==> src/rtl/three_body_update_sequencer_pkg.sv <==
// ---------------------------------------------------------------------------
// three_body_pkg
// Shared definitions for the three-body physics update sequencer.
// Provides:
//   - field widths for positions, forces and accumulators
//   - pair codes (AB / AC / BC) and the sequencer state encoding
//   - reset positions for bodies A, B and C
//   - helpers that map a pair code to the indices of its two bodies
// ---------------------------------------------------------------------------
package three_body_pkg;

    localparam int POS_X_W = 9;
    localparam int POS_Y_W = 8;
    localparam int FORCE_W = 4;
    localparam int ACC_W   = 5;

    typedef enum logic [1:0] {
        PAIR_AB = 2'd0,
        PAIR_AC = 2'd1,
        PAIR_BC = 2'd2
    } pair_t;

    typedef enum logic [1:0] {
        ST_IDLE   = 2'd0,
        ST_REQ    = 2'd1,
        ST_WAIT   = 2'd2,
        ST_COMMIT = 2'd3
    } seq_state_t;

    // Packed as {C, B, A}, matching the pos_x / pos_y output layout.
    localparam logic [3*POS_X_W-1:0] INIT_POS_X = {9'd100, 9'd210, 9'd150};
    localparam logic [3*POS_Y_W-1:0] INIT_POS_Y = {8'd10,  8'd150, 8'd75};

    // Body index (0=A, 1=B, 2=C) of the first body of a pair: A, A, B.
    function automatic logic [1:0] first_body(input logic [1:0] pair);
        return (pair == PAIR_BC) ? 2'd1 : 2'd0;
    endfunction

    // Body index of the second body of a pair: B, C, C.
    function automatic logic [1:0] second_body(input logic [1:0] pair);
        return (pair == PAIR_AB) ? 2'd1 : 2'd2;
    endfunction

endpackage

==> src/rtl/three_body_update_sequencer_if.sv <==
// ---------------------------------------------------------------------------
// three_body_update_sequencer_if
// Request/response link between the update sequencer and the shared
// pair-force unit.
//   req_valid/req_ready : request handshake (sequencer -> force unit)
//   req_pair            : 0=AB 1=AC 2=BC
//   req_p0x/req_p0y     : position of the first body of the pair
//   req_p1x/req_p1y     : position of the second body of the pair
//   rsp_valid           : one-cycle force result strobe
//   rsp_fx/rsp_fy       : signed force on the first body toward the second
// Modports: master = sequencer side, slave = force unit side.
// ---------------------------------------------------------------------------
interface three_body_update_sequencer_if;
    import three_body_pkg::*;

    logic               req_valid;
    logic               req_ready;
    logic [1:0]         req_pair;
    logic [POS_X_W-1:0] req_p0x;
    logic [POS_Y_W-1:0] req_p0y;
    logic [POS_X_W-1:0] req_p1x;
    logic [POS_Y_W-1:0] req_p1y;
    logic               rsp_valid;
    logic [FORCE_W-1:0] rsp_fx;
    logic [FORCE_W-1:0] rsp_fy;

    modport master (
        output req_valid, req_pair, req_p0x, req_p0y, req_p1x, req_p1y,
        input  req_ready, rsp_valid, rsp_fx, rsp_fy
    );

    modport slave (
        input  req_valid, req_pair, req_p0x, req_p0y, req_p1x, req_p1y,
        output req_ready, rsp_valid, rsp_fx, rsp_fy
    );

endinterface

==> src/rtl/three_body_update_sequencer_accum.sv <==
// ---------------------------------------------------------------------------
// three_body_accum
// Per-body, per-axis signed acceleration accumulators (3 bodies x 2 axes).
// A pair force is added to the pair's first body and subtracted from its
// second body.
// Ports:
//   clk, rst_n     : clock, asynchronous active-low reset
//   clear          : zero all accumulators (start of a frame update)
//   en             : apply fx/fy to the bodies of 'pair'
//   pair           : pair code selecting the two bodies
//   fx, fy         : signed force on the first body
//   acc_x, acc_y   : accumulator values, index 0=A 1=B 2=C
// ---------------------------------------------------------------------------
module three_body_accum
    import three_body_pkg::*;
(
    input  logic                      clk,
    input  logic                      rst_n,
    input  logic                      clear,
    input  logic                      en,
    input  logic [1:0]                pair,
    input  logic signed [FORCE_W-1:0] fx,
    input  logic signed [FORCE_W-1:0] fy,
    output logic signed [ACC_W-1:0]   acc_x [3],
    output logic signed [ACC_W-1:0]   acc_y [3]
);

    logic signed [ACC_W-1:0] dx;
    logic signed [ACC_W-1:0] dy;

    assign dx = ACC_W'(fx);
    assign dy = ACC_W'(fy);

    // Forces are bounded to +/-2 and each body sees two pairs, so the sums
    // stay within +/-4 and cannot overflow the accumulator width.
    always_ff @(posedge clk or negedge rst_n) begin
        if (!rst_n) begin
            for (int i = 0; i < 3; i++) begin
                acc_x[i] <= '0;
                acc_y[i] <= '0;
            end
        end else begin
            for (int i = 0; i < 3; i++) begin
                if (clear) begin
                    acc_x[i] <= '0;
                    acc_y[i] <= '0;
                end else if (en) begin
                    if (2'(i) == first_body(pair)) begin
                        acc_x[i] <= acc_x[i] + dx;
                        acc_y[i] <= acc_y[i] + dy;
                    end else if (2'(i) == second_body(pair)) begin
                        acc_x[i] <= acc_x[i] - dx;
                        acc_y[i] <= acc_y[i] - dy;
                    end
                end
            end
        end
    end

endmodule

==> src/rtl/three_body_update_sequencer.sv <==
// ---------------------------------------------------------------------------
// three_body_update_sequencer
// Once per frame, time-multiplexes one shared pair-force unit over pairs
// AB, AC, BC, accumulates per-body acceleration, then commits velocity and
// position for all three bodies in a single cycle.
// Ports:
//   clk, rst_n       : pixel clock, asynchronous active-low reset
//   frame_tick       : frame start pulse (ignored while paused)
//   pause            : level, suspends frame-driven updates
//   step             : single update pulse, honoured only while paused
//   clr_flags        : clears overrun and timeout_err
//   bus              : request/response link to the pair-force unit
//   pos_x / pos_y    : {C,B,A} committed positions
//   commit           : pulse, positions change at the end of this cycle
//   busy             : sequencer is not idle
//   overrun          : sticky, start arrived while busy
//   timeout_err      : sticky, a pair response timed out
// ---------------------------------------------------------------------------
module three_body_update_sequencer
    import three_body_pkg::*;
#(
    parameter int TIMEOUT_CYC = 16,
    parameter int VEL_W       = 6
) (
    input  logic                     clk,
    input  logic                     rst_n,
    input  logic                     frame_tick,
    input  logic                     pause,
    input  logic                     step,
    input  logic                     clr_flags,
    three_body_update_sequencer_if.master bus,
    output logic [3*POS_X_W-1:0]     pos_x,
    output logic [3*POS_Y_W-1:0]     pos_y,
    output logic                     commit,
    output logic                     busy,
    output logic                     overrun,
    output logic                     timeout_err
);

    localparam int TW = $clog2(TIMEOUT_CYC);

    seq_state_t state_q, state_d;
    logic [1:0]    pair_q;
    logic [TW-1:0] timer_q;

    logic start, rsp_take, time_out, advance, last_pair;
    logic signed [FORCE_W-1:0] f_x, f_y;

    logic [POS_X_W-1:0]      px [3];
    logic [POS_Y_W-1:0]      py [3];
    logic signed [VEL_W-1:0] vx [3];
    logic signed [VEL_W-1:0] vy [3];
    logic signed [ACC_W-1:0] acc_x [3];
    logic signed [ACC_W-1:0] acc_y [3];

    assign start     = (frame_tick & ~pause) | (step & pause);
    assign rsp_take  = (state_q == ST_WAIT) && bus.rsp_valid;
    assign time_out  = (state_q == ST_WAIT) && !bus.rsp_valid
                       && (timer_q == TW'(TIMEOUT_CYC - 1));
    assign advance   = rsp_take || time_out;
    assign last_pair = (pair_q == PAIR_BC);

    // A timed-out pair contributes zero force but still advances.
    assign f_x = rsp_take ? signed'(bus.rsp_fx) : '0;
    assign f_y = rsp_take ? signed'(bus.rsp_fy) : '0;

    // State register.
    always_ff @(posedge clk or negedge rst_n) begin
        if (!rst_n) state_q <= ST_IDLE;
        else        state_q <= state_d;
    end

    // Next-state logic.
    always_comb begin
        state_d = state_q;
        case (state_q)
            ST_IDLE:   if (start)         state_d = ST_REQ;
            ST_REQ:    if (bus.req_ready) state_d = ST_WAIT;
            ST_WAIT:   if (advance)       state_d = last_pair ? ST_COMMIT : ST_REQ;
            ST_COMMIT:                    state_d = ST_IDLE;
            default:                      state_d = ST_IDLE;
        endcase
    end

    // Outputs. Operands come from committed positions, which cannot change
    // until COMMIT, so they are stable for the whole request.
    always_comb begin
        bus.req_valid = (state_q == ST_REQ);
        commit        = (state_q == ST_COMMIT);
        busy          = (state_q != ST_IDLE);
        bus.req_pair  = pair_q;
        bus.req_p0x   = px[first_body(pair_q)];
        bus.req_p0y   = py[first_body(pair_q)];
        bus.req_p1x   = px[second_body(pair_q)];
        bus.req_p1y   = py[second_body(pair_q)];
    end

    // Pair index and response timer. The pair returns to AB after the last
    // pair so req_pair rests at 0 between updates.
    always_ff @(posedge clk or negedge rst_n) begin
        if (!rst_n) begin
            pair_q  <= 2'd0;
            timer_q <= '0;
        end else begin
            if (state_q == ST_IDLE && start) begin
                pair_q <= PAIR_AB;
            end else if (state_q == ST_REQ && bus.req_ready) begin
                timer_q <= '0;
            end else if (state_q == ST_WAIT) begin
                if (advance) pair_q  <= last_pair ? 2'd0 : pair_q + 2'd1;
                else         timer_q <= timer_q + 1'b1;
            end
        end
    end

    // Sticky flags; a new set event beats a simultaneous clear.
    always_ff @(posedge clk or negedge rst_n) begin
        if (!rst_n) begin
            overrun     <= 1'b0;
            timeout_err <= 1'b0;
        end else begin
            if (start && state_q != ST_IDLE) overrun <= 1'b1;
            else if (clr_flags)              overrun <= 1'b0;
            if (time_out)                    timeout_err <= 1'b1;
            else if (clr_flags)              timeout_err <= 1'b0;
        end
    end

    three_body_accum u_accum (
        .clk   (clk),
        .rst_n (rst_n),
        .clear (state_q == ST_IDLE && start),
        .en    (advance),
        .pair  (pair_q),
        .fx    (f_x),
        .fy    (f_y),
        .acc_x (acc_x),
        .acc_y (acc_y)
    );

    // Commit: positions move by the pre-update velocity (semi-implicit order
    // reversed on purpose), velocity and position both wrap.
    always_ff @(posedge clk or negedge rst_n) begin
        if (!rst_n) begin
            for (int i = 0; i < 3; i++) begin
                px[i] <= INIT_POS_X[i*POS_X_W +: POS_X_W];
                py[i] <= INIT_POS_Y[i*POS_Y_W +: POS_Y_W];
                vx[i] <= '0;
                vy[i] <= '0;
            end
        end else if (state_q == ST_COMMIT) begin
            for (int i = 0; i < 3; i++) begin
                vx[i] <= vx[i] + VEL_W'(acc_x[i]);
                vy[i] <= vy[i] + VEL_W'(acc_y[i]);
                px[i] <= px[i] + POS_X_W'(vx[i]);
                py[i] <= py[i] + POS_Y_W'(vy[i]);
            end
        end
    end

    assign pos_x = {px[2], px[1], px[0]};
    assign pos_y = {py[2], py[1], py[0]};

endmodule
==> src/flat_wrapper.sv <==
// flat-port wrapper written by rule: the top's interface ports become plain ports
module three_body_update_sequencer_flat import three_body_pkg::*;
#(
    parameter int TIMEOUT_CYC = 16,
    parameter int VEL_W       = 6
)
  (clk, rst_n, frame_tick, pause, step, clr_flags, pos_x, pos_y, commit, busy, overrun, timeout_err, bus_req_valid, bus_req_pair, bus_req_p0x, bus_req_p0y, bus_req_p1x, bus_req_p1y, bus_req_ready, bus_rsp_valid, bus_rsp_fx, bus_rsp_fy);
  three_body_update_sequencer_if bus_i ();
  input  logic clk;
  input  logic rst_n;
  input  logic frame_tick;
  input  logic pause;
  input  logic step;
  input  logic clr_flags;
  output logic [3*POS_X_W-1:0] pos_x;
  output logic [3*POS_Y_W-1:0] pos_y;
  output logic commit;
  output logic busy;
  output logic overrun;
  output logic timeout_err;
  output wire logic [$bits(bus_i.req_valid)-1:0] bus_req_valid;
  output wire logic [$bits(bus_i.req_pair)-1:0] bus_req_pair;
  output wire logic [$bits(bus_i.req_p0x)-1:0] bus_req_p0x;
  output wire logic [$bits(bus_i.req_p0y)-1:0] bus_req_p0y;
  output wire logic [$bits(bus_i.req_p1x)-1:0] bus_req_p1x;
  output wire logic [$bits(bus_i.req_p1y)-1:0] bus_req_p1y;
  input wire logic [$bits(bus_i.req_ready)-1:0] bus_req_ready;
  input wire logic [$bits(bus_i.rsp_valid)-1:0] bus_rsp_valid;
  input wire logic [$bits(bus_i.rsp_fx)-1:0] bus_rsp_fx;
  input wire logic [$bits(bus_i.rsp_fy)-1:0] bus_rsp_fy;
  assign bus_req_valid = bus_i.req_valid;
  assign bus_req_pair = bus_i.req_pair;
  assign bus_req_p0x = bus_i.req_p0x;
  assign bus_req_p0y = bus_i.req_p0y;
  assign bus_req_p1x = bus_i.req_p1x;
  assign bus_req_p1y = bus_i.req_p1y;
  assign bus_i.req_ready = bus_req_ready;
  assign bus_i.rsp_valid = bus_rsp_valid;
  assign bus_i.rsp_fx = bus_rsp_fx;
  assign bus_i.rsp_fy = bus_rsp_fy;
  three_body_update_sequencer #(.TIMEOUT_CYC(TIMEOUT_CYC), .VEL_W(VEL_W)) u_core (.clk(clk), .rst_n(rst_n), .frame_tick(frame_tick), .pause(pause), .step(step), .clr_flags(clr_flags), .bus(bus_i), .pos_x(pos_x), .pos_y(pos_y), .commit(commit), .busy(busy), .overrun(overrun), .timeout_err(timeout_err));
endmodule
==> config.mk <==
export PLATFORM = ihp-sg13g2
export DESIGN_NAME = three_body_update_sequencer_flat
export DESIGN_NICKNAME = d
export VERILOG_FILES = /design/src/rtl/three_body_update_sequencer_pkg.sv /design/src/rtl/three_body_update_sequencer_if.sv /design/src/rtl/three_body_update_sequencer_accum.sv /design/src/rtl/three_body_update_sequencer.sv /design/src/flat_wrapper.sv
export SDC_FILE = /design/constraint.sdc
export NUM_CORES = 1
export LEC_CHECK = 0
export BUFFER_PORTS_ARGS = -buffer_cell sg13g2_buf_2
export CAP_MARGIN = 40
export CORE_MARGIN = 30
export CORE_UTILIZATION = 41
export CTS_BUF_LIST = sg13g2_buf_2
export CTS_CLUSTER_DIAMETER = 100
export DETAILED_ROUTE_END_ITERATION = 16
export HOLD_SLACK_MARGIN = 0.12
export PLACE_DENSITY_LB_ADDON = 0.2
export SETUP_SLACK_MARGIN = 0.05
export SYNTH_ARGS = -nofsm -noshare
export SYNTH_HDL_FRONTEND = slang
export SYNTH_SLANG_ARGS = --single-unit
==> constraint.sdc <==
create_clock -name clk -period 2.1 [get_ports clk]
set_input_delay 0.315 -clock clk [delete_from_list [all_inputs] [get_ports clk]]
set_output_delay 0.315 -clock clk [all_outputs]
set_load 0.02 [all_outputs]
# After elaboration in Yosys (flattened, before gate mapping)
# Cells that the tools add are included.
word_totals:
  inputBits: 16
  ff_bits: 127
  elab_cells: 155
classes:
  n_bitwise: 7
  n_reduce_logical: 27
  add_sub_neg: 26
  order_cmp: 2
  n_eq_ne: 14
  mux: 56
op_table:
  columns: ["cell", "n"]
  rows:
  - ["5-bit two-way mux", 24]
  - ["6-bit by 5-bit adder with 6-bit output", 6]
  - ["9-bit binary-select mux with 2-bit select", 2]
  - ["9-bit two-way mux", 4]
  - ["8-bit binary-select mux with 2-bit select", 2]
  - ["8-bit two-way mux", 4]
  - ["5-bit by 4-bit adder with 5-bit output", 6]
  - ["5-bit by 4-bit subtractor with 5-bit output", 6]
  - ["9-bit adder", 3]
  - ["8-bit adder", 3]
  - ["2-bit two-way mux", 10]
  - ["4-bit two-way mux", 5]
  - ["2-bit nonzero test", 6]
  - ["3-bit AND reduction", 3]
  - ["3-bit nonzero test", 3]
  - ["2-bit logical NOT", 4]
  - ["2-bit case mux with 4 select lines", 1]
  - ["2-bit == test, second input constant", 3]
  - ["3-bit greater-or-equal comparator, second input constant", 2]
  - ["1-bit logical AND", 6]
  - ["2-bit by 1-bit inequality test with 1-bit output, second input constant", 3]
  - ["2-bit inverter with 3-bit output", 2]
  - ["2-bit AND reduction", 3]
  - ["4-bit by 1-bit adder with 4-bit output, second input constant", 1]
  - ["other kinds (12)", 20]

# Logic depth before layout (Yosys ltp)
# Gate-level depths: netlist of run 1.
logic_depth:
  ltp_word: 8
  ltp_mapped: 12

# By module
# From an unflattened synthesis of run 1, not the netlist that was laid out.
hier_totals:
  hier_cells: 1152
  area_unflattened_um2: 16750.1
by_module_without_submodules:
  columns: ["mod", "cells_each", "n_inst", "seq_area_each_um2", "area_each_um2"]
  rows:
  - ["three_body_update_sequencer", 813, 1, 4751.9, 12114.5]
  - ["three_body_accum", 339, 1, 1469.7, 4635.6]

# Least setup slack after synthesis of run 1
# Ideal clock, no wire load.
synth_path:
  path_type: "reg2reg"
  from: "register u_core.pair_q[1], in the netlist u_core.bus.req_pair[1]"
  to: "register u_core.u_accum.acc_x[9] (netlist bit)"
  path_buffers: 2
  arrival_time_ns: 1.443
  synth_period_minus_slack_ns: 1.565
  path_stages_with_launch: 11
  setup_time_ns: 0.122
  path_slack_ns: 0.535
  path_cell_list: "dfrbpq_1 > buf_8 > nor2b_2 > buf_8 > nand3_1 > a21oi_1 > o21ai_1 > a221oi_1 > mux2_1 > a21oi_1 > mux2_1"
synth_via:
  elab_chain_len: 6
  elab_cells_between_ends: 11
  classes_between: "eq/ne (3); mux (5); reduce/logical (3)"
synth_lines:
  columns: ["item", "line_no", "rtl"]
  rows:
  - ["from (decl)", "three_body_update_sequencer.sv:43", "logic [1:0] pair_q;"]
  - ["from (signal assigned)", "three_body_update_sequencer.sv:110", "if (advance) pair_q <= last_pair ? 2'd0 : pair_q + 2'd1;"]
  - ["2-bit == test", "three_body_update_sequencer_pkg.sv:36", "return (pair == PAIR_BC) ? 2'd1 : 2'd0;"]
  - ["1-bit two-way mux", "three_body_update_sequencer_pkg.sv:36", null]
  - ["1-bit by 2-bit == test with 1-bit output", "three_body_update_sequencer_accum.sv:48", "if (2'(i) == first_body(pair)) begin"]
  - ["5-bit two-way mux", "three_body_update_sequencer_accum.sv:48", null]
  - ["5-bit two-way mux", "three_body_update_sequencer_accum.sv:47", "end else if (en) begin"]
  - ["5-bit two-way mux", "three_body_update_sequencer_accum.sv:44", "if (clear) begin"]
  - ["to (signal, indexed assignment)", "three_body_update_sequencer_accum.sv:49", "acc_x[i] <= acc_x[i] + dx;"]
  - ["to (signal, indexed assignment)", "three_body_update_sequencer_accum.sv:52", "acc_x[i] <= acc_x[i] - dx;"]
  - ["to (decl)", "three_body_update_sequencer_accum.sv:24", "output logic signed [ACC_W-1:0] acc_x [3],"]
# Parallel ways exist; a longest one is shown, timed or not. The select of a mux whose other input is x is not followed.
# A chain may end at the register's enable or synchronous reset.

# Worst setup path in the final report of run 1
layout_path:
  from: "register u_core.pair_q[1], in the netlist u_core.bus.req_pair[1]"
  to: "output port bus_req_p0x[5]"
layout_via:
  elab_chain_len: 6
layout_lines:
  columns: ["item", "line_no", "rtl"]
  rows:
  - ["2-bit == test", "three_body_update_sequencer_pkg.sv:36", null]
  - ["1-bit two-way mux", "three_body_update_sequencer_pkg.sv:36", null]
  - ["2-bit inverter with 3-bit output (implied by the code)", "three_body_update_sequencer.sv:92", "bus.req_p0x = px[first_body(pair_q)];"]
  - ["9-bit binary-select mux with 2-bit select", "three_body_update_sequencer.sv:92", null]
  - ["9-bit two-way mux (implied by the code) (2 in a row)", "three_body_update_sequencer.sv:92", null]
  - ["to (decl)", "flat_wrapper.sv:23", "output wire logic [$bits(bus_i.req_p0x)-1:0] bus_req_p0x;"]
# No other way between the ends. The select of a mux whose other input is x is not followed.

==> flow_summary.yaml, run 1 <==
run_status:
  outcome: "complete, but fails checks"
  violations: "max-fanout violations"
grt:
  grt_remaining_overflow: 0
  grt_pass1_vias: 7698
  grt_pass1_wl_mm: 51.29
  grt_usage: 0.06644
  antenna_found_initial: 0
  grt_max_degree: 17
routing:
  ant_nets: 0
  drt_iter0_drc: 313
  routed_wl_mm: 33.09
  avgRoutedWirePerCell_um: 26.49
  vias: 7487
  firstDrtPassIters: 6
  drc_errors: 0
  avgViaCountPerCell: 5.994
clock_network:
  cts_tree: "done"
  clock_latency_ps: 430
  clockRootBuffer: "buf_2"
  clk_pin_slew_ps: 70
  cts_buffers: 49
  h-tree-depth: 5
  cts.sinks: 127
  cts_max_path_buffers: 3
timing:
  fin_setup_tns_ps: 0
  hold_violations: 0
  skew_ps: 24.64
  tightest_slew_ps: 368.7
  finalMaxSlewViolations: 0
  layout_min_cycle_time_ps: 1832
  maxSlewHeadroom: 0.8530
  fmax_ghz: 0.5458
  drv_fanout: 1
  setup_viol: 0
  final.period_utilization: 0.8725
  rsz0062_at_grt: "false"
  layout_setup_ws_ps: 267.7
floorplanning:
  die-height_um: 256.4
  core_area_um2: 37750
  io_pins: 108
  die_w_um: 256.4
  num_rows: 51
  taps: 0
  die_area_um2: 65730
  initial_core_util: 0.4188
critical_path:
  cp.required_ps: 1780
  ff2ff_setup_slack_ps: 390
  path_class: "reg -> out"
  worstReg2RegStart: "u_core.bus.req_pair[1]"
  ff2ff_path_depth: 10
  r2r-end: "u_core.u_accum.acc_x[13]"
  cp-end-kind: "output port"
  startpoint_type: "flip-flop"
  arrival_ps: 1520
  crit_fanout: 6
final_layout:
  layout_common_cells: "buf_2, xnor2_1, dfrbpq_1, nor2_1, nand2_1"
  final_layout_size_suffix_gt1_frac: 0.1417
  n_antenna_cell: 0
  area_delta_synth_final_pct: 8.848
  layout.nets: 1266
  final_common_cell: "buf_2"
run:
  cap_violations: 0
power:
  pwr_density_cell_nw_per_um2: 620.8
  p_leak_uw: 1.339
  irDropWorstVdd_mv: 38.89
worst_hold_path:
  min_from: "bus_rsp_fx[2]"
  hp-class: "in -> reg"
  hold_path_depth: 4
  min_to: "u_core.u_accum.acc_x[12]"
placed_design:
  dp_hpwl_mm: 26.17
  gp_congestion: 0.5461
  post-place-ws_ps: 405.2
  port_buffers: 107
yosys:
  synthDistinctLibCells: 35
  syn_inst: 1085
  netlist_area_um2: 15810
  synth.net_count: 1101
  syn_area_per_cell_um2: 14.57
  yosysWarnings: 1
  synth_top_cell_area_share: 0.3935
  ys_seq_elements: 127
  synth_top_area_cell: "dfrbpq_1"
  synth_area_leaders: "dfrbpq_1, xnor2_1, nor2_1"
  ys_seq_area_frac: 0.3935
==> worst max-delay path by stage <==
stage | slack [ps] | end | depth (start not counted) | startpoint
global route | 70 | bus_req_p0x[3] | 5 | u_core.bus.req_pair[1]
floorplan | 540 | u_core.u_accum.acc_x[9] | 10 | u_core.bus.req_pair[1]
global placement | 440 | u_core.u_accum.acc_x[9] | 9 | bus_rsp_fx[1]
CTS | 110 | bus_req_p0y[7] | 7 | u_core.bus.req_pair[0]
finish | 270 | bus_req_p0x[5] | 5 | u_core.bus.req_pair[1]
detailed placement | 410 | u_core.u_accum.acc_x[9] | 9 | bus_rsp_fx[2]
==> critical path, stage by stage (launching register included) <==
cell and delay, ps:
dfrbpq_1 210, nor2b_2 150, buf_1 170, buf_1 250, mux2_1 220, buf_2 100
==> stage by stage <==
step / instances / hold WS [ps] / utilization / power, µW / area, µm²
6_report: 1249 / 222.0 / 0.4558 / 10680 / 17210
5_1_grt: 1249 / 154.8 / 0.4558 / 11420 / 17210
4_1_cts: 1246 / 126.8 / 0.4541 / 10770 / 17140
3_5_place_dp: 1192 / 281.6 / 0.4404 / 9684 / 16630
3_3_place_gp: 1192 / 281.0 / 0.4404 / 9628 / 16630
2_1_floorplan: 1085 / 270.7 / - / 8228 / 15810
==> routing by layer <==
layer	vias to the layer above	global-route usage	wire, µm
Metal1	4027	-	-
Metal2	3362	0.1501	16380
Metal3	95	0.1185	16020
Metal4	3	0	642
Metal5	-	0	41
==> sequential cells by signal (all words and copies together), names as in the netlist <==
signal	flops
u_core.pos_y	24
u_core.vx	18
u_core.state_q	2
u_core.pos_x	27
u_core.overrun	1
u_core.timeout_err	1
u_core.vy	18
u_core.bus.req_pair	2
u_core.timer_q	4
u_core.u_accum.acc_x	15
u_core.u_accum.acc_y	15
==> synthesized netlist by cell type (all sizes together) <==
library cell and number:
a21o 19, or3 3, or4 5, inv 66, dfrbpq 127, nor4 16
a22oi 21, and4 6, nand2b 27, xnor2 127, and3 7, xor2 37
mux2 26, buf 88, nor3 36, a21oi 72, nand3 33, nand4 8
nand2 100, nor2 115, nand3b 11, or2 18, o21ai 70, a221oi 13
and2 17, nor2b 17
==> layout make-up <==
class,instances,area (µm²)
fill,2382,20540
multi-input combinational,804,8430
sequential,127,6222
timing repair buffer,202,1747
clock buffer,49,444.5
inverter,66,361.1
clock inverter,1,5.443
==> power by group <==
part / total [µW] / internal [µW] / switching [µW]
Sequential: 5270 / 4530 / 743
Clock: 1100 / 459 / 636
Combinational: 4320 / 1850 / 2460
Total: 10700 / 6840 / 3840
==> cells by family after synthesis <==
| logic type | share of synthesized area |
|---|---|
| AND/OR/NAND/NOR | 0.2288 |
| XOR/XNOR | 0.1506 |
| AO/OA/AOI/OAI | 0.1238 |
| buffers and inverters | 0.07345 |
| multiplexers | 0.02984 |
| flip-flops | 0.3935 |
==> timing repair <==
item | 4_1_cts | 5_1_grt
setup buffers | 0 | 1
setup endpoints to repair | 4 | 12
resized for setup | 2 | 5
pin swaps | 0 | 1
hold endpoints to repair | 5 | 4
hold buffers | 4 | 2
No activity file was read; power rests on OpenSTA's default activity.
==> run 2, diff against run 1 <==
==> constraint.sdc (replaced) <==
create_clock -name clk -period 2.1 [get_ports clk]
set_input_delay 0.525 -clock clk [delete_from_list [all_inputs] [get_ports clk]]
set_output_delay 0.525 -clock clk [all_outputs]
set_load 0.02 [all_outputs]
==> flow_summary.yaml, run 2 (synthesis gave the netlist of run 1 again) <==
timing:
  layout_min_cycle_time_ps: 1894
  hold_violations: 0
  drv_fanout: 1
  fin_setup_tns_ps: 0
  setup_viol: 0
  layout_setup_ws_ps: 205.7
  final.period_utilization: 0.9021
  fmax_ghz: 0.5279
  skew_ps: 19.91
  maxSlewHeadroom: 0.8613
  finalMaxSlewViolations: 0
  rsz0062_at_grt: "false"
  tightest_slew_ps: 347.7
placed_design:
  dp_hpwl_mm: 25.76
  gp_congestion: 0.5454
  place_area_um2: 16690
  port_buffers: 107
  post-place-ws_ps: 160.2
final_layout:
  multi_input_area_um2: 8430
  n_fill_cell: 2347
  layout.nets: 1267
  final_layout_size_suffix_gt1_frac: 0.1480
  n_antenna_cell: 0
  final_common_cell: "buf_2"
  fin_area_um2: 17240
  seq_area_um2: 6223
  layout_common_cells: "buf_2, xnor2_1, dfrbpq_1, nor2_1, nand2_1"
  largest_reg_flops: 27
  area_delta_synth_final_pct: 9.054
floorplanning:
  num_rows: 51
  core_area_um2: 37750
  die_w_um: 256.4
  die_area_um2: 65730
  die-height_um: 256.4
  taps: 0
  initial_core_util: 0.4188
  io_pins: 108
power:
  p_int_uw: 6877
  p_leak_uw: 1.342
  p_comb_frac: 0.406
  p_switching_uw: 3840
  irDropWorstVdd_mv: 17.95
  power_frac_clock: 0.101
  pwr_density_cell_nw_per_um2: 621.6
  switching_share: 0.3583
  seq_power_share: 0.493
clock_network:
  clk_pin_slew_ps: 50
  clock_latency_ps: 430
  cts_max_path_buffers: 3
  cts.hold.buffers_added: 0
  h-tree-depth: 5
  clockRootBuffer: "buf_2"
  cts.sinks: 127
  cts_tree: "done"
  cts_buffers: 49
routing:
  ant_nets: 0
  drt_iter0_drc: 277
  wl_metal2_mm: 16.50
  routed_wl_mm: 32.83
  avgRoutedWirePerCell_um: 26.26
  dr_wl_metal3_mm: 15.93
  dr_wl_metal4_um: 402
  drc_errors: 0
  firstDrtPassIters: 4
  vias: 7537
  top_layer: "Metal4"
  avgViaCountPerCell: 6.030
grt:
  grt_remaining_overflow: 0
  grt_pass1_vias: 7620
  grt_max_degree: 17
  grt_usage: 0.06536
  grt_pass1_wl_mm: 50.47
  antenna_found_initial: 0
critical_path:
  slowest_delay_ps: 210
  cp-end-kind: "output port"
  ff2ff_path_depth: 10
  cp_top_family: "buffers and inverters"
  cp_cell_sequence: "buf_1 -> nor2_1 -> buf_4 -> mux2_1 -> buf_2"
  crit_fanout: 6
  r2r-end: "u_core.u_accum.acc_y[9]"
  arrival_ps: 1370
  crit_slowest_cell: "dfrbpq_2"
  cp.required_ps: 1570
  path_class: "reg -> out"
  startpoint_type: "flip-flop"
  crit_buf_inv: 3
  worstReg2RegStart: "u_core.bus.req_pair[1]"
  worst-path-stages: 5
  ff2ff_setup_slack_ps: 290
run_status:
  outcome: "complete, but fails checks"
  violations: "max-fanout violations"
worst_hold_path:
  min_from: "bus_rsp_valid"
  hold_path_depth: 2
  min_to: "u_core.timeout_err"
  hp-class: "in -> reg"
run:
  cap_violations: 0
[run 2: what timing repair did]
item,in CTS,in global routing
gates resized for setup,4,11
pin swaps,0,1
setup buffers,2,4
setup endpoints to repair,17,25
[run 2: final cells by class]
| type | count | area share |
|---|---|---|
| flip-flops and latches | 127 | 0.3609 |
| clock buffers | 49 | 0.02578 |
| multi-input cells | 804 | 0.4889 |
| repair buffers | 203 | 0.1031 |
| inverters | 66 | 0.02094 |
| clock inverters | 1 | 0.0003157 |
[run 2: worst max-delay path by stage]
| stage | from | to | slack, ps |
|---|---|---|---|
| floorplan | bus_rsp_fx[2] | u_core.u_accum.acc_x[9] | 330 |
| finish | u_core.bus.req_pair[0] | bus_req_p1y[0] | 210 |
| detailed placement | bus_rsp_fx[2] | u_core.u_accum.acc_x[9] | 160 |
| global route | u_core.bus.req_pair[0] | bus_req_p1x[3] | 50 |
| global placement | bus_rsp_fx[2] | u_core.u_accum.acc_x[9] | 190 |
| CTS | u_core.bus.req_pair[0] | bus_req_p0x[2] | 50 |
[run 2: routing by layer]
layer | vias up | track usage
Metal1 | 4016 | -
Metal2 | 3429 | 0.1490
Metal3 | 92 | 0.1155
Metal4 | 0 | 0
Metal5 | - | 0
[run 2: per-stage QoR]
stage / util / hold slack [ps] / cells / power [µW]
2_1_floorplan: - / 270.7 / 1085 / 8228
3_3_place_gp: 0.4419 / 278.6 / 1194 / 9649
3_5_place_dp: 0.4419 / 285.1 / 1194 / 9701
4_1_cts: 0.4547 / 240.5 / 1246 / 10780
5_1_grt: 0.4567 / 188.0 / 1250 / 11460
6_report: 0.4567 / 274.1 / 1250 / 10720
[run 2: power by group through the flow]
stage	clock, µW	sequential, µW	combinational (µW)
floorplan	0	5070	3160
global placement	0	5330	4320
detailed placement	0	5340	4360
CTS	1100	5290	4390
global route	1220	5400	4830
finish	1080	5280	4350
==> run 3, diff against run 2 <==
--- a/config.mk
+++ b/config.mk
@@ -17,4 +17,5 @@
 export SETUP_SLACK_MARGIN = 0.05
 export SYNTH_ARGS = -nofsm -noshare
 export SYNTH_HDL_FRONTEND = slang
+export SYNTH_HIERARCHICAL = 1
 export SYNTH_SLANG_ARGS = --single-unit
==> constraint.sdc (replaced) <==
create_clock -name clk -period 2 [get_ports clk]
set_input_delay 0.5 -clock clk [delete_from_list [all_inputs] [get_ports clk]]
set_output_delay 0.5 -clock clk [all_outputs]
set_load 0.02 [all_outputs]
==> flow_summary.yaml, run 3 <==
run_status:
  outcome: "complete, but fails checks"
  violations: "max-fanout violations"
yosys:
  synth.net_count: 1168
  syn_inst: 1152
  synth_top_cell_area_share: 0.3714
  synth_most_common_cell: "nor2_1"
  synthDistinctLibCells: 41
  ys.flop_type: "dfrbpq_1"
  synth_area_leaders: "dfrbpq_1, xnor2_1, nor2_1"
  ys_seq_elements: 127
  ys_seq_area_frac: 0.3714
  ys_top_cells_by_count: "nor2_1, xnor2_1, dfrbpq_1, nand2_1, o21ai_1"
  yosysWarnings: 5
  syn_area_per_cell_um2: 14.54
  netlist_area_um2: 16750
  synth_top_area_cell: "dfrbpq_1"
floorplanning:
  taps: 0
  die-height_um: 262.1
  die_area_um2: 68710
  initial_core_util: 0.4147
  io_pins: 108
  die_w_um: 262.1
  core_area_um2: 40390
  num_rows: 53
critical_path:
  path_class: "reg -> out"
  ff2ff_setup_slack_ps: 200
  worstReg2RegStart: "u_core/state_q[0]"
  arrival_ps: 1320
  cp_cell_sequence: "or2_2 -> buf_2 -> buf_2 -> o21ai_1 -> buf_2"
  ff2ff_path_depth: 11
  slowest_delay_ps: 220
  cp-startpoint: "u_core/bus.req_pair[0]"
  crit_slowest_cell: "dfrbpq_2"
  crit_end: "bus_req_p1x[7]"
  cp-end-kind: "output port"
  crit_fanout: 8
  startpoint_type: "flip-flop"
  r2r-end: "u_core/u_accum/acc_x[8]"
  crit_top_cell: "buf_2"
  cp.required_ps: 1500
clock_network:
  h-tree-depth: 5
  clk_pin_slew_ps: 60
  cts_tree: "done"
  cts.sinks: 127
  cts_buffers: 49
  clockRootBuffer: "buf_2"
  cts.hold.buffers_added: 0
  cts_max_path_buffers: 3
  clock_latency_ps: 430
timing:
  rsz0062_at_grt: "false"
  finalMaxSlewViolations: 0
  skew_ps: 18.12
  tightest_slew_ps: 414.9
  final.period_utilization: 0.9093
  setup_viol: 0
  layout_min_cycle_time_ps: 1819
  maxSlewHeadroom: 0.8345
  hold_violations: 0
  drv_fanout: 1
  fmax_ghz: 0.5499
  fin_hold_ws_ps: 262.3
routing:
  drc_errors: 0
  ant_nets: 0
  avgViaCountPerCell: 5.977
  avgRoutedWirePerCell_um: 25.59
  vias: 8123
  routed_wl_mm: 34.78
  firstDrtPassIters: 4
  drt_iter0_drc: 421
grt:
  grt_usage: 0.06647
  grt_remaining_overflow: 0
  grt_max_degree: 17
  grt_pass1_wl_mm: 53.99
  grt_pass1_vias: 8237
  antenna_found_initial: 1
placed_design:
  dp_hpwl_mm: 27.93
  place_area_um2: 17700
  gp_congestion: 0.5712
  port_buffers: 107
power:
  p_switching_uw: 4104
  p_int_uw: 7133
  switching_share: 0.3652
  irDropWorstVdd_mv: 8.327
  power_frac_clock: 0.101
  p_comb_frac: 0.414
  p_leak_uw: 1.439
  pwr_density_cell_nw_per_um2: 613.9
  seq_power_share: 0.485
final_layout:
  n_antenna_cell: 0
  layout_common_cells: "buf_2, nor2_1, xnor2_1, dfrbpq_1, nand2_1"
  n_fill_cell: 2542
  final_common_cell: "buf_2"
  area_delta_synth_final_pct: 9.283
  layout.nets: 1376
  largest_reg_flops: 27
  final_layout_size_suffix_gt1_frac: 0.1553
  fin_area_um2: 18310
run:
  cap_violations: 0
worst_hold_path:
  hp-class: "in -> reg"
==> run 3: timing repair <==
action / 4_1_cts / 5_1_grt
pin swaps: 1 / 2
gates cloned: 0 / 0
setup buffers: 1 / 8
setup endpoints to repair: 29 / 41
gates resized for setup: 8 / 17
==> run 3: how the worst min path moves through the flow <==
| stage | from | depth (start not counted) | end |
|---|---|---|---|
| after floorplan | u_core/pos_x[24] | 1 | u_core/pos_x[24] |
| after global placement | u_core/pos_y[7] | 1 | u_core/pos_y[7] |
| after detailed placement | u_core/pos_x[8] | 1 | u_core/pos_x[8] |
| after CTS | clr_flags | 3 | u_core/timeout_err |
| after global routing | clr_flags | 3 | u_core/overrun |
| final | clr_flags | 3 | u_core/overrun |
==> run 3: area by class of cell <==
class	instances	area, µm²	area share
clock buffer	49	444.5	0.02428
clock inverter	1	5.443	0.0002974
inverter	67	375.6	0.02052
multi-input combinational	881	9233	0.5044
sequential	127	6229	0.3403
timing repair buffer	234	2018	0.1102
==> run 3: through the flow <==
stage | instances | setup slack [ps] | TNS, ps | total power, µW | util
2_1_floorplan | 1152 | 89.34 | 0 | 8671 | -
3_3_place_gp | 1300 | -0.1803 | -0.1803 | 10070 | 0.4383
3_5_place_dp | 1300 | -31.97 | -75.04 | 10120 | 0.4383
4_1_cts | 1351 | 50.78 | 0 | 11260 | 0.4501
5_1_grt | 1359 | 48.48 | 0 | 12010 | 0.4532
6_report | 1359 | 181.4 | 0 | 11240 | 0.4532
==> run 3: logic make-up (layout without fill, tap and decap cells) <==
logic type             count (synthesis)  count (layout)  share of synthesized area
AND/OR/NAND/NOR                      501             501                     0.2587
AO/OA/AOI/OAI                        178             178                     0.1070
XOR/XNOR                             161             161                     0.1395
buffers and inverters                144             351                    0.07886
flip-flops                           127             127                     0.3714
multiplexers                          41              41                    0.04452
==> run 3: power by group through the flow <==
| stage | Combinational, µW | Clock, µW | Sequential, µW |
|---|---|---|---|
| after floorplan | 3470 | 0 | 5200 |
| after global placement | 4550 | 0 | 5510 |
| after detailed placement | 4600 | 0 | 5520 |
| after CTS | 4630 | 1150 | 5470 |
| after global routing | 5140 | 1280 | 5590 |
| final | 4650 | 1140 | 5450 |
==> run 3: worst max-delay path, delay by kind of cell, from the launching register on <==
kind | cells | cell delay (ps)
buf+inv | 3 | 370
flops | 1 | 220
simple gates | 1 | 190
compound gates | 1 | 110
==> run 3: layer usage <==
layer | vias up | global-route usage | wire [µm]
Metal3 | 125 | 0.1126 | 16270
Metal4 | 2 | 0 | 669
Metal2 | 3669 | 0.1576 | 17830
Metal1 | 4327 | - | -
Metal5 | - | 0 | 21
